## src/rtl/trace_reg_pkg.sv

```systemverilog
// Shared register map and constants for the trace match-rule register file.
// Holds the block select code, register offsets and the hit-counter width.
package trace_reg_pkg;

    // Block select code compared against reg_address[7:6]
    localparam logic [1:0] TRACE_REG_SELECT = 2'b01;

    // Register offsets within the block (reg_address[5:0])
    localparam logic [5:0] REG_RULE_SEL            = 6'h10;
    localparam logic [5:0] REG_RULE_PATTERN        = 6'h11;
    localparam logic [5:0] REG_RULE_MASK           = 6'h12;
    localparam logic [5:0] REG_RULE_COUNT          = 6'h13;
    localparam logic [5:0] REG_RULE_COMMIT         = 6'h14;
    localparam logic [5:0] REG_COUNT_CLEAR         = 6'h15;
    localparam logic [5:0] REG_STAT                = 6'h16;
    localparam logic [5:0] REG_PATTERN_ENABLE      = 6'h17;
    localparam logic [5:0] REG_PATTERN_TRIG_ENABLE = 6'h18;
    localparam logic [5:0] REG_NUM_RULES           = 6'h19;

    // Per-rule hit counter width
    localparam int TRACE_CNT_W = 16;

    // Bit positions inside REG_STAT
    localparam int STAT_OVERFLOW_BIT = 0;
    localparam int STAT_DIRTY_BIT    = 1;

endpackage

```

## src/rtl/trace_sat_counter.sv

```systemverilog
// Saturating up-counter with synchronous clear; clear beats increment.
// Ports: clk_i, rst_ni (async low), clr_i, inc_i, count_o[pWIDTH-1:0].
module trace_sat_counter #(
    parameter int pWIDTH = 16
) (
    input  logic              clk_i,
    input  logic              rst_ni,
    input  logic              clr_i,
    input  logic              inc_i,
    output logic [pWIDTH-1:0] count_o
);

    logic [pWIDTH-1:0] cnt_q;
    logic [pWIDTH-1:0] cnt_d;

    always_comb begin
        cnt_d = cnt_q;
        if (clr_i) begin
            cnt_d = '0;
        end else if (inc_i && (cnt_q != '1)) begin
            cnt_d = cnt_q + pWIDTH'(1);
        end
    end

    always_ff @(posedge clk_i or negedge rst_ni) begin
        if (!rst_ni) begin
            cnt_q <= '0;
        end else begin
            cnt_q <= cnt_d;
        end
    end

    assign count_o = cnt_q;

endmodule

```

## src/rtl/trace_rule_regfile.sv

```systemverilog
// Trace match-rule register file: shadow/active pattern, mask and enable
// registers with atomic commit, status flags and optional hit counters.
// Ports: usb_clk, reset_n (async low); register bus reg_address,
// reg_bytecnt, write_data, reg_read, reg_write, reg_addrvalid -> read_data,
// selected; I_match_hit, I_swo_cdc_overflow; O_pattern_flat, O_mask_flat,
// O_pattern_enable, O_pattern_trig_enable, O_commit.
// Build option: define TRACE_RULE_COUNTERS_EN to build the hit counters.
module trace_rule_regfile
    import trace_reg_pkg::*;
#(
    parameter int pMATCH_RULES  = 8,
    parameter int pBUFFER_SIZE  = 64,
    parameter int pBYTECNT_SIZE = 7
) (
    input  logic                                 usb_clk,
    input  logic                                 reset_n,
    input  logic [7:0]                           reg_address,
    input  logic [pBYTECNT_SIZE-1:0]             reg_bytecnt,
    input  logic [7:0]                           write_data,
    output logic [7:0]                           read_data,
    input  logic                                 reg_read,
    input  logic                                 reg_write,
    input  logic                                 reg_addrvalid,
    output logic                                 selected,
    input  logic [pMATCH_RULES-1:0]              I_match_hit,
    input  logic                                 I_swo_cdc_overflow,
    output logic [pMATCH_RULES*pBUFFER_SIZE-1:0] O_pattern_flat,
    output logic [pMATCH_RULES*pBUFFER_SIZE-1:0] O_mask_flat,
    output logic [pMATCH_RULES-1:0]              O_pattern_enable,
    output logic [pMATCH_RULES-1:0]              O_pattern_trig_enable,
    output logic                                 O_commit
);

    localparam int NR = pMATCH_RULES;
    localparam int NB = pBUFFER_SIZE / 8;

    typedef logic [NR-1:0][pBUFFER_SIZE-1:0] rule_arr_t;

    // ---------------- bus decode ----------------
    logic       sel;
    logic [5:0] off;
    logic       wr_en;
    logic       rd_en;
    logic       wr_commit;

    assign sel       = reg_addrvalid && (reg_address[7:6] == TRACE_REG_SELECT);
    assign off       = reg_address[5:0];
    assign wr_en     = sel && reg_write;
    assign rd_en     = sel && reg_read;
    assign wr_commit = wr_en && (off == REG_RULE_COMMIT);
    assign selected  = sel;

    // ---------------- state ----------------
    rule_arr_t       pat_sh_q,  pat_sh_d;
    rule_arr_t       mask_sh_q, mask_sh_d;
    rule_arr_t       pat_act_q, pat_act_d;
    rule_arr_t       mask_act_q, mask_act_d;
    logic [NR-1:0]   en_sh_q,   en_sh_d;
    logic [NR-1:0]   trig_sh_q, trig_sh_d;
    logic [NR-1:0]   en_act_q,  en_act_d;
    logic [NR-1:0]   trig_act_q, trig_act_d;
    logic [7:0]      rule_sel_q, rule_sel_d;
    logic            dirty_q,   dirty_d;
    logic            sticky_q,  sticky_d;
    logic            commit_q;
    logic [7:0]      read_data_q, read_data_d;
    logic [7:0]      rd_val;

    // ---------------- hit counters ----------------
`ifdef TRACE_RULE_COUNTERS_EN
    logic                             wr_clear;
    logic [NR-1:0][TRACE_CNT_W-1:0]   cnt;

    assign wr_clear = wr_en && (off == REG_COUNT_CLEAR);

    for (genvar r = 0; r < NR; r++) begin : g_cnt
        trace_sat_counter #(
            .pWIDTH (TRACE_CNT_W)
        ) u_cnt (
            .clk_i   (usb_clk),
            .rst_ni  (reset_n),
            .clr_i   (wr_clear),
            .inc_i   (I_match_hit[r]),
            .count_o (cnt[r])
        );
    end
`else
    logic unused_hit;
    assign unused_hit = ^I_match_hit;
`endif

    // ---------------- shadow / active next state ----------------
    always_comb begin
        pat_sh_d   = pat_sh_q;
        mask_sh_d  = mask_sh_q;
        en_sh_d    = en_sh_q;
        trig_sh_d  = trig_sh_q;
        rule_sel_d = rule_sel_q;
        dirty_d    = dirty_q;
        sticky_d   = sticky_q;

        if (wr_en) begin
            case (off)
                REG_RULE_SEL: rule_sel_d = write_data;
                REG_RULE_PATTERN, REG_RULE_MASK: begin
                    for (int r = 0; r < NR; r++) begin
                        for (int b = 0; b < NB; b++) begin
                            if (rule_sel_q == 8'(r) &&
                                reg_bytecnt == pBYTECNT_SIZE'(b)) begin
                                if (off == REG_RULE_PATTERN) begin
                                    pat_sh_d[r][b*8 +: 8] = write_data;
                                end else begin
                                    mask_sh_d[r][b*8 +: 8] = write_data;
                                end
                                dirty_d = 1'b1;
                            end
                        end
                    end
                end
                REG_PATTERN_ENABLE, REG_PATTERN_TRIG_ENABLE: begin
                    // Byte n of the register covers rules 8n..8n+7
                    for (int i = 0; i < NR; i++) begin
                        if (reg_bytecnt == pBYTECNT_SIZE'(i / 8)) begin
                            if (off == REG_PATTERN_ENABLE) begin
                                en_sh_d[i] = write_data[i % 8];
                            end else begin
                                trig_sh_d[i] = write_data[i % 8];
                            end
                            dirty_d = 1'b1;
                        end
                    end
                end
                REG_STAT: begin
                    if (write_data[STAT_OVERFLOW_BIT]) sticky_d = 1'b0;
                end
                default: ;
            endcase
        end

        if (wr_commit) dirty_d = 1'b0;
        // A new overflow pulse wins over a same-cycle clear
        if (I_swo_cdc_overflow) sticky_d = 1'b1;
    end

    // A commit cannot coincide with a shadow write, so the current
    // shadow contents are exactly what gets published.
    always_comb begin
        pat_act_d  = pat_act_q;
        mask_act_d = mask_act_q;
        en_act_d   = en_act_q;
        trig_act_d = trig_act_q;
        if (wr_commit) begin
            pat_act_d  = pat_sh_q;
            mask_act_d = mask_sh_q;
            en_act_d   = en_sh_q;
            trig_act_d = trig_sh_q;
        end
    end

    // ---------------- read mux ----------------
    always_comb begin
        rd_val = '0;
        case (off)
            REG_RULE_SEL: rd_val = rule_sel_q;
            REG_RULE_PATTERN, REG_RULE_MASK: begin
                for (int r = 0; r < NR; r++) begin
                    for (int b = 0; b < NB; b++) begin
                        if (rule_sel_q == 8'(r) &&
                            reg_bytecnt == pBYTECNT_SIZE'(b)) begin
                            if (off == REG_RULE_PATTERN) begin
                                rd_val = pat_sh_q[r][b*8 +: 8];
                            end else begin
                                rd_val = mask_sh_q[r][b*8 +: 8];
                            end
                        end
                    end
                end
            end
`ifdef TRACE_RULE_COUNTERS_EN
            REG_RULE_COUNT: begin
                for (int r = 0; r < NR; r++) begin
                    for (int b = 0; b < TRACE_CNT_W / 8; b++) begin
                        if (rule_sel_q == 8'(r) &&
                            reg_bytecnt == pBYTECNT_SIZE'(b)) begin
                            rd_val = cnt[r][b*8 +: 8];
                        end
                    end
                end
            end
`endif
            REG_STAT: begin
                rd_val[STAT_OVERFLOW_BIT] = sticky_q;
                rd_val[STAT_DIRTY_BIT]    = dirty_q;
            end
            REG_PATTERN_ENABLE, REG_PATTERN_TRIG_ENABLE: begin
                for (int i = 0; i < NR; i++) begin
                    if (reg_bytecnt == pBYTECNT_SIZE'(i / 8)) begin
                        if (off == REG_PATTERN_ENABLE) begin
                            rd_val[i % 8] = en_sh_q[i];
                        end else begin
                            rd_val[i % 8] = trig_sh_q[i];
                        end
                    end
                end
            end
            REG_NUM_RULES: rd_val = 8'(NR);
            default: ;
        endcase
    end

    assign read_data_d = rd_en ? rd_val : 8'h00;

    // ---------------- registers ----------------
    always_ff @(posedge usb_clk or negedge reset_n) begin
        if (!reset_n) begin
            pat_sh_q    <= '0;
            mask_sh_q   <= '1;
            pat_act_q   <= '0;
            mask_act_q  <= '1;
            en_sh_q     <= '0;
            trig_sh_q   <= '0;
            en_act_q    <= '0;
            trig_act_q  <= '0;
            rule_sel_q  <= '0;
            dirty_q     <= 1'b0;
            sticky_q    <= 1'b0;
            commit_q    <= 1'b0;
            read_data_q <= '0;
        end else begin
            pat_sh_q    <= pat_sh_d;
            mask_sh_q   <= mask_sh_d;
            pat_act_q   <= pat_act_d;
            mask_act_q  <= mask_act_d;
            en_sh_q     <= en_sh_d;
            trig_sh_q   <= trig_sh_d;
            en_act_q    <= en_act_d;
            trig_act_q  <= trig_act_d;
            rule_sel_q  <= rule_sel_d;
            dirty_q     <= dirty_d;
            sticky_q    <= sticky_d;
            commit_q    <= wr_commit;
            read_data_q <= read_data_d;
        end
    end

    assign O_pattern_flat        = pat_act_q;
    assign O_mask_flat           = mask_act_q;
    assign O_pattern_enable      = en_act_q;
    assign O_pattern_trig_enable = trig_act_q;
    assign O_commit              = commit_q;
    assign read_data             = read_data_q;

endmodule
```

## config.mk

```make
export PLATFORM = ihp-sg13g2
export DESIGN_NAME = trace_rule_regfile
export DESIGN_NICKNAME = d
export VERILOG_FILES = /design/src/rtl/trace_reg_pkg.sv /design/src/rtl/trace_sat_counter.sv /design/src/rtl/trace_rule_regfile.sv
export SDC_FILE = /design/constraint.sdc
export NUM_CORES = 2
export LEC_CHECK = 0
export BUFFER_PORTS_ARGS = -buffer_cell sg13g2_buf_4
export CORE_ASPECT_RATIO = 0.75
export CORE_MARGIN = 18
export CORE_UTILIZATION = 52
export DETAILED_ROUTE_END_ITERATION = 8
export GPL_ROUTABILITY_DRIVEN = 0
export HOLD_SLACK_MARGIN = 0.1
export PLACE_DENSITY_LB_ADDON = 0.3
export SLEW_MARGIN = 10
export SYNTH_ARGS = -nofsm -noshare
export SYNTH_HDL_FRONTEND = slang
export SYNTH_SLANG_ARGS = --single-unit
```

## constraint.sdc

```tcl
create_clock -name usb_clk -period 1.4 [get_ports usb_clk]
set_input_delay 0 -clock usb_clk [delete_from_list [all_inputs] [get_ports usb_clk]]
set_output_delay 0 -clock usb_clk [all_outputs]
set_load 0.01 [all_outputs]
```

==> metrics.txt <==
post-synth net total a little over 8,000; Die ar. approximately 0.37 mm²; ANT cells 0; fin util between 60 and 70%; share of cells above drive strength 1 25.2%; Core Box Area roughly 0.32 mm²; Syn. warnings 1; router iterations before antenna repair 8; total grt overflow 0; Max Cap Violations 0; dpl hpwl between 400 and 500 mm; critical path class in -> reg; Worst Path Arrival between 2 and 3 ns; critical path launch point type input port; vias in the first global route 77,400; fin crit share 159%; Vias/cell between 7 and 8; routed wire length per instance about 50 µm; DIE WIDTH 695 µm; largest net degree at the start of global routing 17; post-synthesis sequential area ratio between 60% and 70%; reg2reg path depth 13; fin nets ~11,000; die height approximately 530 µm; RSZ-0062 raised after global routing true; PnR worst setup slack -0.825 ns; tapcell count 0; CP Capture Type register; pins over their fanout limit 1; initial antenna violation count 3; setup_tns -224.36 ns; # fillers around 13,000; worst-skew pair later-pin latency about 0.49 ns; count of state elements after synthesis 2,099; Lkg Pwr about 8.5 µW; maximum vdd ir drop ~38 mV; Hold Crit Start reg_bytecnt[2]; Post-DRT Antenna Nets 0; pre-CTS WS -1.32 ns; Slew Viols, Final 0; Worst Hold Endpoint pat_sh_q[220]; Area Growth Syn to Fin 31.4%; status finished with violations; via count between 80,000 and 90,000; Placement Rows 130; Mapped Area between 0.15 and 0.2 mm²; first-pass GRT wire length 770 mm; worst min path class in -> reg; Detailed Route WL slightly below 600 mm; clk slew on worst S/H paths ~0.030 ns; Max Clock Freq between 0.4 and 0.5 GHz; Buffers on Ports 1,078; Total Power 142,000 µW; # IOs around 1,100; Power per Cell Area approximately 640 mW/mm²; Hold Path Stages 7; Worst-Margin Slew between 0.7 and 0.8 ns; worst reg2reg setup slack -0.71 ns; Initial Utilization 52.3%; Sink Count 2,099; clock buffer depth 4; R2R Path End read_data[0]; Clock H-tree levels 6; clk_skew about 0.044 ns; min Tclk post-route roughly 2.2 ns; GRT Total Usage about a fifth; Syn Inst Count 8,160; number of DRC markers in iteration 0 8,748; CP Max Fanout 8; Worst Path Required between 1.5 and 2 ns; Synth cell types 34; violated checks fanout limit, setup timing; Remaining DRCs 0; final setup fails around 1,200; total CTS buffers roughly 340; Mean Syn Cell Area about 21 µm²; CTS tree done; r2r startpoint rule_sel_q[5]; normalized max-slew margin between 60% and 70%; hold violation count in the final report 0; clk root buf buf_16
-- per-layer routing --
layer | track usage, % | routed length, µm | share of wire [%] | vias up
Metal1 | - | - | - | 35500
Metal2 | 40.0 | 238000 | 41 | 39200
Metal3 | 33.1 | 270000 | 46 | 5169
Metal4 | 3.31 | 55800 | 9.6 | 777
Metal5 | 1.92 | 19600 | 3.4 | -
-- flip-flops by register name, indices dropped and copies added, names as in the netlist --
register and count:
O_pattern_enable 8, pat_sh_q 512, read_data 8, mask_sh_q 512
rule_sel_q 8, O_mask_flat 512, O_pattern_flat 512, O_pattern_trig_enable 8
sticky_q 1, dirty_q 1, trig_sh_q 8, O_commit 1
en_sh_q 8
-- critical path, cell delays in order --
cell	delay (ns)
buf_4	0.06
nand2b_1	0.17
nor4_2	0.16
buf_8	0.15
buf_8	0.11
buf_16	0.09
buf_8	0.07
buf_2	0.15
buf_2	0.21
o21ai_1	0.42
a22oi_1	0.43
nand4_1	0.21
nor2_2	0.20
a221oi_1	0.10
-- cell usage after synthesis --
library cell / n / share of area [%]
nand2_2: 45 / 0.29
nor2_2: 5 / 0.032
buf_8: 102 / 1.4
a21oi_1: 6 / 0.032
o21ai_1: 1136 / 6.1
a221oi_1: 9 / 0.077
nor4_2: 10 / 0.13
buf_4: 236 / 2.0
nor2b_1: 6 / 0.032
inv_1: 724 / 2.3
buf_1: 142 / 0.61
nand4_1: 74 / 0.48
nand3_1: 15 / 0.080
buf_2: 225 / 1.2
nand2_1: 1321 / 5.7
or4_1: 12 / 0.10
nor3_2: 22 / 0.21
a21o_1: 1 / 0.0075
and4_1: 12 / 0.10
or2_1: 5 / 0.027
nor2_1: 127 / 0.54
and3_1: 2 / 0.015
xnor2_1: 1 / 0.0086
dfrbpq_1: 2099 / 61
a22oi_1: 205 / 1.3
or3_1: 7 / 0.053
nand2b_1: 10 / 0.054
mux2_1: 1374 / 15
nor3_1: 69 / 0.37
buf_16: 3 / 0.080
nand2b_2: 1 / 0.0086
nor4_1: 34 / 0.22
nand3b_1: 99 / 0.74
and2_1: 21 / 0.11
-- power breakdown --
part | total, µW | switching, µW | internal, µW
logic | 2900 | 2000 | 892
clock network | 57400 | 19300 | 38000
registers | 81200 | 12.7 | 81200
total | 142000 | 21400 | 120000
-- repair_timing --
action                                  4_1_cts  5_1_grt
setup buffers                                78       73
pin swaps                                   100       93
hold buffers                                 36        2
endpoints found under the setup margin      998     1627
hold endpoints to repair                    901       26
gates resized for setup                     236      241
-- cells in the final DEF, fill, tap and decap left out, drive strengths merged, types with 36 or more instances in the layout --
master / n
nand4: 74
dfrbpq: 2099
dlygate4sd3: 36
buf: 3852
nand2: 1366
nor2: 132
a22oi: 205
nor4: 44
nor3: 91
mux2: 1374
inv: 724
nand3b: 99
o21ai: 1136
-- logic make-up after synthesis --
logic type      after synthesis  synth area share (%)
mux                        1374                  14.7
flops                      2099                  60.8
buf+inv                    1432                  7.67
simple gates               1897                  9.27
xor+xnor                      1               0.00858
compound gates             1357                  7.52
-- per-stage QoR --
step,instance area [µm²],hold slack (ns),std cells
2_1_floorplan,170000,0.0970,8160
3_3_place_gp,200000,0.193,10800
4_1_cts,220000,-0.0716,11300
6_report,222000,0.187,11300
3_5_place_dp,201000,0.198,10800
5_1_grt,222000,0.0225,11300
-- worst max path at each step --
stage                     slack (ns)            to            from
after floorplan                 -0.1  read_data[1]   rule_sel_q[3]
after global placement         -1.10  read_data[7]  reg_address[5]
after detailed placement       -1.32  read_data[7]  reg_address[5]
after CTS                      -0.55  read_data[3]   rule_sel_q[5]
after global routing           -0.69  read_data[0]   rule_sel_q[5]
final                          -0.83  read_data[7]  reg_address[5]
-- layout make-up --
class	count	area (µm²)	share of cell area [%]
timing repair buffer	3523	44700	20.1
sequential	2099	103000	46.3
multi-input combinational	4629	54200	24.4
inverter	724	3940	1.77
clock buffer	366	16600	7.47
Power figures use the tool's default switching activity.
